<file path="src/rtl/uart_rx_pkg.sv">
// Shared definitions for the UART receive frame sequencer.
// Holds the FSM state encoding, the legal oversampling ratios and the
// check/capture offsets measured from the middle of each bit.
package uart_rx_pkg;

  // Frame sequencer states
  typedef enum logic [2:0] {
    ST_IDLE   = 3'd0,
    ST_START  = 3'd1,
    ST_DATA   = 3'd2,
    ST_PARITY = 3'd3,
    ST_STOP   = 3'd4
  } rx_state_e;

  // Oversampling ratios the receiver understands
  localparam int unsigned PRESC_8  = 8;
  localparam int unsigned PRESC_16 = 16;
  localparam int unsigned PRESC_32 = 32;

  // Majority sampling finishes two oversamples after mid-bit, and the
  // checker blocks answer one cycle after that.
  localparam int unsigned CHK_OFS = 2;
  localparam int unsigned CAP_OFS = 3;

  // Any ratio other than 16 or 32 falls back to 8
  function automatic int unsigned legal_prescale(input int unsigned p);
    if ((p == PRESC_16) || (p == PRESC_32)) begin
      return p;
    end
    return PRESC_8;
  endfunction

endpackage

</file>
<file path="src/rtl/uart_rx_edge_bit_cnt.sv">
// Oversample edge counter and frame bit counter for the UART receiver.
// The edge counter runs 0..prescale-1 and wraps; each wrap advances the
// bit counter. A clear request returns both to zero and wins over counting.
module uart_rx_edge_bit_cnt
  import uart_rx_pkg::*;
#(
  parameter int PRESC_W = 6
) (
  input  logic               i_clk,
  input  logic               i_rst_n,
  input  logic               i_run,
  input  logic               i_clear,
  input  logic [PRESC_W-1:0] i_prescale,
  output logic [PRESC_W-1:0] o_edge_cnt,
  output logic [3:0]         o_bit_cnt,
  output logic               o_wrap
);

  logic [PRESC_W-1:0] r_edge_cnt;
  logic [3:0]         r_bit_cnt;
  logic               w_wrap;

  assign w_wrap     = (r_edge_cnt == (i_prescale - PRESC_W'(1)));
  assign o_wrap     = w_wrap;
  assign o_edge_cnt = r_edge_cnt;
  assign o_bit_cnt  = r_bit_cnt;

  // Advance the oversample index, rolling into the next bit on wrap
  always_ff @(posedge i_clk or negedge i_rst_n) begin
    if (!i_rst_n) begin
      r_edge_cnt <= '0;
      r_bit_cnt  <= '0;
    end else if (i_clear) begin
      r_edge_cnt <= '0;
      r_bit_cnt  <= '0;
    end else if (i_run) begin
      if (w_wrap) begin
        r_edge_cnt <= '0;
        r_bit_cnt  <= r_bit_cnt + 4'd1;
      end else begin
        r_edge_cnt <= r_edge_cnt + PRESC_W'(1);
      end
    end
  end

endmodule

</file>
<file path="src/rtl/uart_rx_ctrl.sv">
// UART receive frame sequencer. Detects the start bit, walks the frame
// through START/DATA/PARITY/STOP, strobes the sampling and checker blocks
// once per bit and raises data_valid for frames without errors.
// Optional error status outputs are built when UART_RX_ERR_STATUS_EN is defined.
module uart_rx_ctrl
  import uart_rx_pkg::*;
#(
  parameter int PRESC_W = 6,
  parameter int DATA_W  = 8
) (
  input  logic               i_clk,
  input  logic               i_rst_n,
  input  logic               i_rx_in,
  input  logic [PRESC_W-1:0] i_prescale,
  input  logic               i_par_en,
  input  logic               i_strt_glitch,
  input  logic               i_par_err,
  input  logic               i_stp_err,
  output logic [PRESC_W-1:0] o_edge_cnt,
  output logic [3:0]         o_bit_cnt,
  output logic               o_dat_samp_en,
  output logic               o_deser_en,
  output logic               o_strt_chk_en,
  output logic               o_par_chk_en,
  output logic               o_stp_chk_en,
`ifdef UART_RX_ERR_STATUS_EN
  output logic               o_par_err,
  output logic               o_stp_err,
  output logic               o_frame_abort,
`endif
  output logic               o_data_valid
);

  rx_state_e          r_state;
  rx_state_e          w_next_state;

  logic [PRESC_W-1:0] r_prescale;
  logic               r_par_en;
  logic               r_par_flag;
  logic               r_stp_flag;

  logic [PRESC_W-1:0] w_edge_cnt;
  logic [3:0]         w_bit_cnt;
  logic               w_wrap;
  logic [PRESC_W-1:0] w_chk;
  logic [PRESC_W-1:0] w_cap;
  logic               w_chk_hit;
  logic               w_cap_hit;
  logic               w_cnt_run;
  logic               w_cnt_clear;
  logic               w_frame_end;
  logic               w_par_hit;
  logic               w_stp_hit;
  logic               w_stp_any;

  // Check and capture points sit just after the middle of each bit
  assign w_chk     = (r_prescale >> 1) + PRESC_W'(CHK_OFS);
  assign w_cap     = (r_prescale >> 1) + PRESC_W'(CAP_OFS);
  assign w_chk_hit = (w_edge_cnt == w_chk);
  assign w_cap_hit = (w_edge_cnt == w_cap);

  // Counters run through the frame and restart whenever the frame ends,
  // including a direct STOP to START hand-over.
  assign w_frame_end = (r_state == ST_STOP) && w_wrap;
  assign w_cnt_run   = (r_state != ST_IDLE);
  assign w_cnt_clear = (w_next_state == ST_IDLE) || w_frame_end;

  assign w_par_hit = (r_state == ST_PARITY) && w_cap_hit && i_par_err;
  assign w_stp_hit = (r_state == ST_STOP) && w_cap_hit && i_stp_err;
  // At prescale 8 the stop capture lands on the last cycle, so the verdict
  // must see the flag being captured this cycle as well as the stored one.
  assign w_stp_any = r_stp_flag || w_stp_hit;

  uart_rx_edge_bit_cnt #(
    .PRESC_W (PRESC_W)
  ) u_edge_bit_cnt (
    .i_clk      (i_clk),
    .i_rst_n    (i_rst_n),
    .i_run      (w_cnt_run),
    .i_clear    (w_cnt_clear),
    .i_prescale (r_prescale),
    .o_edge_cnt (w_edge_cnt),
    .o_bit_cnt  (w_bit_cnt),
    .o_wrap     (w_wrap)
  );

  // Frame settings follow the inputs only while idle, so a frame in flight
  // keeps the ratio and parity mode it started with.
  always_ff @(posedge i_clk or negedge i_rst_n) begin
    if (!i_rst_n) begin
      r_prescale <= PRESC_W'(PRESC_8);
      r_par_en   <= 1'b0;
    end else if (r_state == ST_IDLE) begin
      r_prescale <= PRESC_W'(legal_prescale(32'(i_prescale)));
      r_par_en   <= i_par_en;
    end
  end

  // Sticky parity and stop error flags, dropped when the frame ends
  always_ff @(posedge i_clk or negedge i_rst_n) begin
    if (!i_rst_n) begin
      r_par_flag <= 1'b0;
      r_stp_flag <= 1'b0;
    end else if (w_frame_end || (w_next_state == ST_IDLE)) begin
      r_par_flag <= 1'b0;
      r_stp_flag <= 1'b0;
    end else begin
      if (w_par_hit) begin
        r_par_flag <= 1'b1;
      end
      if (w_stp_hit) begin
        r_stp_flag <= 1'b1;
      end
    end
  end

  // State register
  always_ff @(posedge i_clk or negedge i_rst_n) begin
    if (!i_rst_n) begin
      r_state <= ST_IDLE;
    end else begin
      r_state <= w_next_state;
    end
  end

  // Next-state decision; a start glitch takes priority over the bit wrap
  always_comb begin
    w_next_state = r_state;
    case (r_state)
      ST_IDLE: begin
        if (!i_rx_in) begin
          w_next_state = ST_START;
        end
      end
      ST_START: begin
        if (w_cap_hit && i_strt_glitch) begin
          w_next_state = ST_IDLE;
        end else if (w_wrap) begin
          w_next_state = ST_DATA;
        end
      end
      ST_DATA: begin
        if (w_wrap && (w_bit_cnt == 4'(DATA_W))) begin
          w_next_state = r_par_en ? ST_PARITY : ST_STOP;
        end
      end
      ST_PARITY: begin
        if (w_wrap) begin
          w_next_state = ST_STOP;
        end
      end
      ST_STOP: begin
        if (w_wrap) begin
          w_next_state = i_rx_in ? ST_IDLE : ST_START;
        end
      end
      default: begin
        w_next_state = ST_IDLE;
      end
    endcase
  end

  // Enable pulses; each belongs to one state so they can never overlap
  always_comb begin
    o_dat_samp_en = (r_state != ST_IDLE);
    o_strt_chk_en = 1'b0;
    o_deser_en    = 1'b0;
    o_par_chk_en  = 1'b0;
    o_stp_chk_en  = 1'b0;
    o_data_valid  = 1'b0;
    case (r_state)
      ST_START:  o_strt_chk_en = w_chk_hit;
      ST_DATA:   o_deser_en    = w_chk_hit;
      ST_PARITY: o_par_chk_en  = w_chk_hit;
      ST_STOP: begin
        o_stp_chk_en = w_chk_hit;
        o_data_valid = w_wrap && !r_par_flag && !w_stp_any;
      end
      default: begin
        o_dat_samp_en = 1'b0;
      end
    endcase
  end

`ifdef UART_RX_ERR_STATUS_EN
  // Error status pulses share the cycle where data_valid would have fired
  always_comb begin
    o_par_err     = w_frame_end && r_par_flag;
    o_stp_err     = w_frame_end && w_stp_any;
    o_frame_abort = (r_state == ST_START) && w_cap_hit && i_strt_glitch;
  end
`endif

  assign o_edge_cnt = w_edge_cnt;
  assign o_bit_cnt  = w_bit_cnt;

endmodule

</file>
<file path="config.mk">
export PLATFORM = ihp-sg13g2
export DESIGN_NAME = uart_rx_ctrl
export DESIGN_NICKNAME = d
export VERILOG_FILES = /design/src/rtl/uart_rx_pkg.sv /design/src/rtl/uart_rx_edge_bit_cnt.sv /design/src/rtl/uart_rx_ctrl.sv
export SDC_FILE = /design/constraint.sdc
export NUM_CORES = 1
export LEC_CHECK = 0
export ABC_CLOCK_PERIOD_IN_PS = 2000
export BUFFER_PORTS_ARGS = -buffer_cell sg13g2_buf_2
export CORE_MARGIN = 20
export CORE_UTILIZATION = 45
export CTS_BUF_LIST = sg13g2_buf_4 sg13g2_buf_8 sg13g2_buf_16
export DETAILED_ROUTE_END_ITERATION = 8
export PLACE_DENSITY = 0.69
export SLEW_MARGIN = 0
export SYNTH_ARGS = -nofsm -noshare
export SYNTH_HDL_FRONTEND = slang
export SYNTH_SLANG_ARGS = --single-unit
</file>
<file path="constraint.sdc">
create_clock -name i_clk -period 2 [get_ports i_clk]
set_clock_uncertainty 0.15 [all_clocks]
set_input_delay 0.6 -clock i_clk [delete_from_list [all_inputs] [get_ports i_clk]]
set_output_delay 0.6 -clock i_clk [all_outputs]
set_load 0.1 [all_outputs]
</file>
==> metrics.txt, run 1 <==
final hold vios 0; Peak Freq 486.0 MHz; max-fanout violation count 0; clk buf depth 2; WL Metal2 2546 µm; status complete, but fails checks; well tap count 0; WHS Endpoint r_stp_flag; Vias 1,192; initial antenna violation count 0; CP Launch Type flip-flop; Worst Hold Depth 2; I/O pins 29; Residual DRC 0; worst hold-check path type flip-flop to flip-flop; routed wire length 4771 µm; CTS root buffer buf_4; P_leak 121.7 nW; worst-path maximum fanout 5; CORE AREA 4442 µm²; antenna viol nets, final 0; Vias/cell 6.113; FP Rows 17; global route overflow 0; Total Die Area 11,970 µm²; Final Util 61.40%; total clock sinks 19; share of the synthesized area in the top cell type 42.97%; GPL Wtd Cong 0.4932; CTS tree done; Worst EP arrival 1.31 ns; synth top area cells dfrbpq_1 43%, o21ai_1 5.9%, nand2_1 5.0%; number of buffers created by CTS 5; DIE WIDTH 109.4 µm; starting density of the core 48.77%; #FFs+latches synth 19; Critical R2R Capture u_edge_bit_cnt.o_edge_cnt[5]; worst-path cell chain xor2_1 > or4_1 > nand2b_2 > nor4_2 > buf_8; # Max-Cap Violations 0; NumNets Final 207; CTS clk-pin slew, worst paths 0.04 ns; yosys warns 1; crit end category output pin; drt first pass iters 4; Metal4 routed WL 153 µm; Metal3 wire length 2071 µm; Max VDD drop 6028 µV; DIE HEIGHT 109.4 µm; drt initial violations 82; register area share after synthesis 42.97%; Syn Inst Count 146; # hold bufs at CTS 0; R2R Setup Slk 0.27 ns; hold path start r_stp_flag; CP peak stage delay 0.25 ns; CP required 1.25 ns; routed length per instance 24.47 µm; WS Path Type flip-flop to output pin; post-route setup slack -0.05741 ns; syn nets 159; H-tree levels 2; Pwr Density 728.5 nW/µm²; Yosys top cell by area dfrbpq_1; first-pass GRT wire length 7228 µm; slew margin rel. 88.77%; unrepaired setup endpoints after global routing true; synthesized area per cell 14.84 µm²; Clock Latency Late Sink 0.19 ns; most common cell after layout, fill and taps aside buf_2; Worst Tran Pin Value 0.2815 ns; post-synth design cell area 2166 µm²; Setup WS pre-CTS 0.1071 ns; share of post-route cells with drive strength above 1 24.62%; P&R area growth vs syn 25.88%; Pins Over Slew Limit 0; Synth Flop Type dfrbpq_1; Tcrit/Tclk final 102.9%; diode count 0; Worst path slowest cell or4_1; GRT Total Usage 5.464%; vias in the first global route 1,155; DPL Wire Length 3655 µm; # port buffers 28; Finish-stage setup viols 4; count of different cell masters after synthesis 30; commonest cells after routing, fill and taps aside 23 x buf_2, 17 x buf_1, 15 x nand2_1; clock period minus worst slack 2.057 ns; R2R Path Start r_prescale[4]; FF-to-FF path depth 7; failing checks setup timing; largest net degree at the start of global routing 9
## Yosys cell counts, types with 4 or more instances
cell      count
dfrbpq_1     19
nand2_1      15
o21ai_1      14
nand3_1      11
nor2_1       10
a21oi_1       9
inv_1         9
nand2b_1      9
and2_1        5
nand4_1       5
mux2_1        4
nor4_1        4
xor2_1        4
## critical path: cells and delay by family, from the launching register on
| family | cells | cell delay, ns |
|---|---|---|
| xor gates and xnor gates | 1 | 0.13 |
| buffers and inverters | 1 | 0.16 |
| DFF | 1 | 0.23 |
| and+or+nand+nor | 3 | 0.60 |
## layout make-up
class	count	area [µm²]
Clock inverter	3	16.33
Timing Repair Buffer	46	486.3
Clock buffer	5	72.58
Inverter	9	48.99
Sequential cell	19	939.9
Multi-Input combinational cell	113	1163
Fill cell	245	1715
## state kept, by name (all words and copies together), names as in the netlist
signal and count:
r_par_en 1, r_par_flag 1, r_prescale 3, r_state 3, r_stp_flag 1, u_edge_bit_cnt.o_bit_cnt 4, u_edge_bit_cnt.o_edge_cnt 6
## stage by stage
stage          instance area [µm²]  instances  hold slack (ns)  setup TNS, ns  total power [mW]
2_1_floorplan                 2210        146           0.1219        -0.9193             1.562
3_3_place_gp                  2535        180           0.1337              0             1.743
5_1_grt                       2727        195           0.1764        -0.4609             2.087
6_report                      2727        195           0.1553        -0.1300             1.987
4_1_cts                       2660        192           0.1541       -0.09934             1.968
3_5_place_dp                  2535        180           0.1402              0             1.759
## worst max path at each step
stage	start	end	slack (ns)	cells past startpoint
final	r_prescale[4]	o_strt_chk_en	-0.06	5
after detailed placement	r_prescale[5]	o_data_valid	0.11	6
after global placement	r_prescale[5]	o_data_valid	0.16	6
after floorplan	u_edge_bit_cnt.o_edge_cnt[5]	o_data_valid	-0.47	5
after CTS	r_prescale[5]	o_data_valid	-0.1	6
after global routing	u_edge_bit_cnt.o_edge_cnt[5]	o_data_valid	-0.16	6
## logic make-up after synthesis
kind of cell / Yosys count / share of synthesized area (%)
xor+xnor: 6 / 4.020
flops: 19 / 42.97
simple gates: 73 / 30.74
buf+inv: 14 / 5.025
compound gates: 30 / 13.90
mux: 4 / 3.350
## timing repair
| item | CTS | global route |
|---|---|---|
| pin swaps | 6 | 5 |
| setup buffers | 4 | 3 |
| gates resized for setup | 2 | 5 |
| endpoints found under the setup margin | 5 | 5 |
## power breakdown
group	internal [mW]	switching, mW
registers	0.734	0.109
logic	0.298	0.660
clock network	0.0964	0.0884
## layer usage
layer	share of wire [%]	GRT usage [%]	vias to the layer above
Metal5	0	0	-
Metal2	53	13.86	542
Metal3	43	8.454	25
Metal4	3.2	0.2780	0
Metal1	-	-	625
No activity file was read; power rests on OpenSTA's default activity.
==> inputs of run 2 (changes only) <==
CORE_MARGIN = unset   (was 20)
==> run 2 against run 1 <==
Compared with the run above: the flow still finishes with violations (setup timing); via count down 2.3%; register-to-register slack about the same; clock power barely moved; cell area shrank 1.0%; count of clock-buffer cells in the layout stayed put; worst hold slack improved by 0.0057 ns; global-route usage up 0.35 points; first-iteration DRC count grew 3.7%; critical path depth grew 2; die area down 8.9%; non-clock buffer count decreased by 3; final cell count down 1.5%; critical path type unchanged; largest cell class unchanged; highest routed layer unchanged.
==> metrics.txt, run 2 (synthesis gave the netlist of run 1 again) <==
clock period minus worst slack 2.043 ns; Vias 1,165; crit end category output pin; DPL Wire Length 3444 µm; H-tree levels 2; starting density of the core 48.77%; P_leak 125.2 nW; Min Hold Slack 0.1610 ns; largest net degree at the start of global routing 9; Peak Freq 489.4 MHz; share of post-route cells with drive strength above 1 25.00%; antenna viol nets, final 0; hold path start r_stp_flag; status complete, but fails checks; CORE AREA 4442 µm²; CTS root buffer buf_4; P&R area growth vs syn 24.62%; Worst EP arrival 1.29 ns; Cells after DPL 180; routed length per instance 22.99 µm; Pins Over Slew Limit 0; placed inst area 2535 µm²; worst hold-check path type flip-flop to flip-flop; Final Util 60.78%; failing checks setup timing; Setup crit start r_prescale[5]; WS Path Type flip-flop to output pin; vias in the first global route 1,184; # port buffers 28; diode count 0; most common cell after layout, fill and taps aside buf_2; global route overflow 0; Metal3 wire length 1993 µm; drt initial violations 85; initial antenna violation count 0; WL Metal2 2356 µm; Vias/cell 6.068; Setup WS pre-CTS 0.1179 ns; first-pass GRT wire length 6976 µm; CTS clk-pin slew, worst paths 0.04 ns; Residual DRC 0; GPL Wtd Cong 0.4900; worst-path maximum fanout 2; CP Launch Type flip-flop; post-route cell area 2700 µm²; Pwr Density 727.9 nW/µm²; Metal4 routed WL 65 µm; NumNets Final 204; clk buf depth 2; number of buffers created by CTS 5; I/O pins 29; FF-to-FF path depth 8; unrepaired setup endpoints after global routing true; Max VDD drop 5392 µV; commonest cells after routing, fill and taps aside 23 x buf_2, 15 x nand2_1, 15 x buf_1; fin cells 192; DIE HEIGHT 104.4 µm; routed wire length 4414 µm; Tcrit/Tclk final 102.2%; max FFs per register 6; final hold vios 0; # Max-Cap Violations 0; GRT Total Usage 5.817%; well tap count 0; Worst Tran Pin Value 0.3054 ns; R2R Path Start r_prescale[5]; FP Rows 17; CTS tree done; total clock sinks 19; drt first pass iters 4; Finish-stage setup viols 2; post-route setup slack -0.04324 ns; max-fanout violation count 0; Clock Latency Late Sink 0.19 ns; CP required 1.25 ns; DIE WIDTH 104.4 µm; Filler Cells Inserted 244; Worst Hold Depth 2; slew margin rel. 87.82%; Total Die Area 10,900 µm²
run 2: cell count changes in the layout (fill, tap and decap cells not counted):
cell	change
dfrbpq_1	-1
buf_1	-2
dfrbpq_2	+1
buf_4	-1
run 2: cell type report:
type	instances	area [µm²]	area share (%)
Inverter	9	48.99	1.815
Multi-Input combinational cell	113	1163	43.08
Timing Repair Buffer	43	457.2	16.94
Clock inverter	3	16.33	0.6048
Clock buffer	5	72.58	2.688
Sequential cell	19	941.7	34.88
run 2: path summary, 6_finish.rpt:
kind                       slack, ns                           end
max                            -0.04                  o_data_valid
min                             0.16                    r_stp_flag
max reg2reg                     0.28  u_edge_bit_cnt.o_edge_cnt[5]
min reg2reg                     0.16                    r_stp_flag
max in group asynchronous       0.90                    r_stp_flag
min in group asynchronous       0.46   u_edge_bit_cnt.o_bit_cnt[1]
run 2: stage by stage:
stage               setup TNS (ns)  total power, mW
floorplan                  -0.9193            1.562
global placement                 0            1.740
detailed placement               0            1.751
CTS                       -0.08727            1.960
global route               -0.2580            2.065
finish                    -0.04337            1.965
run 2: critical path, cell delays in order (launching register included):
cell	delay [ns]
dfrbpq_2	0.19
xor2_1	0.11
buf_1	0.08
or4_1	0.18
o21ai_1	0.06
nand3_1	0.12
nor4_2	0.20
buf_16	0.15
run 2: layer usage:
layer	track usage (%)	vias to the layer above	part of all wire [%]
Metal5	0	-	0
Metal1	-	621	-
Metal2	14.29	526	53
Metal3	9.450	18	45
Metal4	0.1339	0	1.5
run 2: report_power, final:
part           switching, mW  internal [mW]
combinational          0.649          0.290
sequential             0.103          0.736
clock                 0.0912         0.0965
total                  0.843           1.12
run 2: what timing repair did:
item                                    4_1_cts  5_1_grt
gates cloned                                  0        0
resized for setup                             6        2
setup buffers                                 3        1
hold buffers                                  0        0
endpoints found under the setup margin        5        5
pin swaps                                     5        4
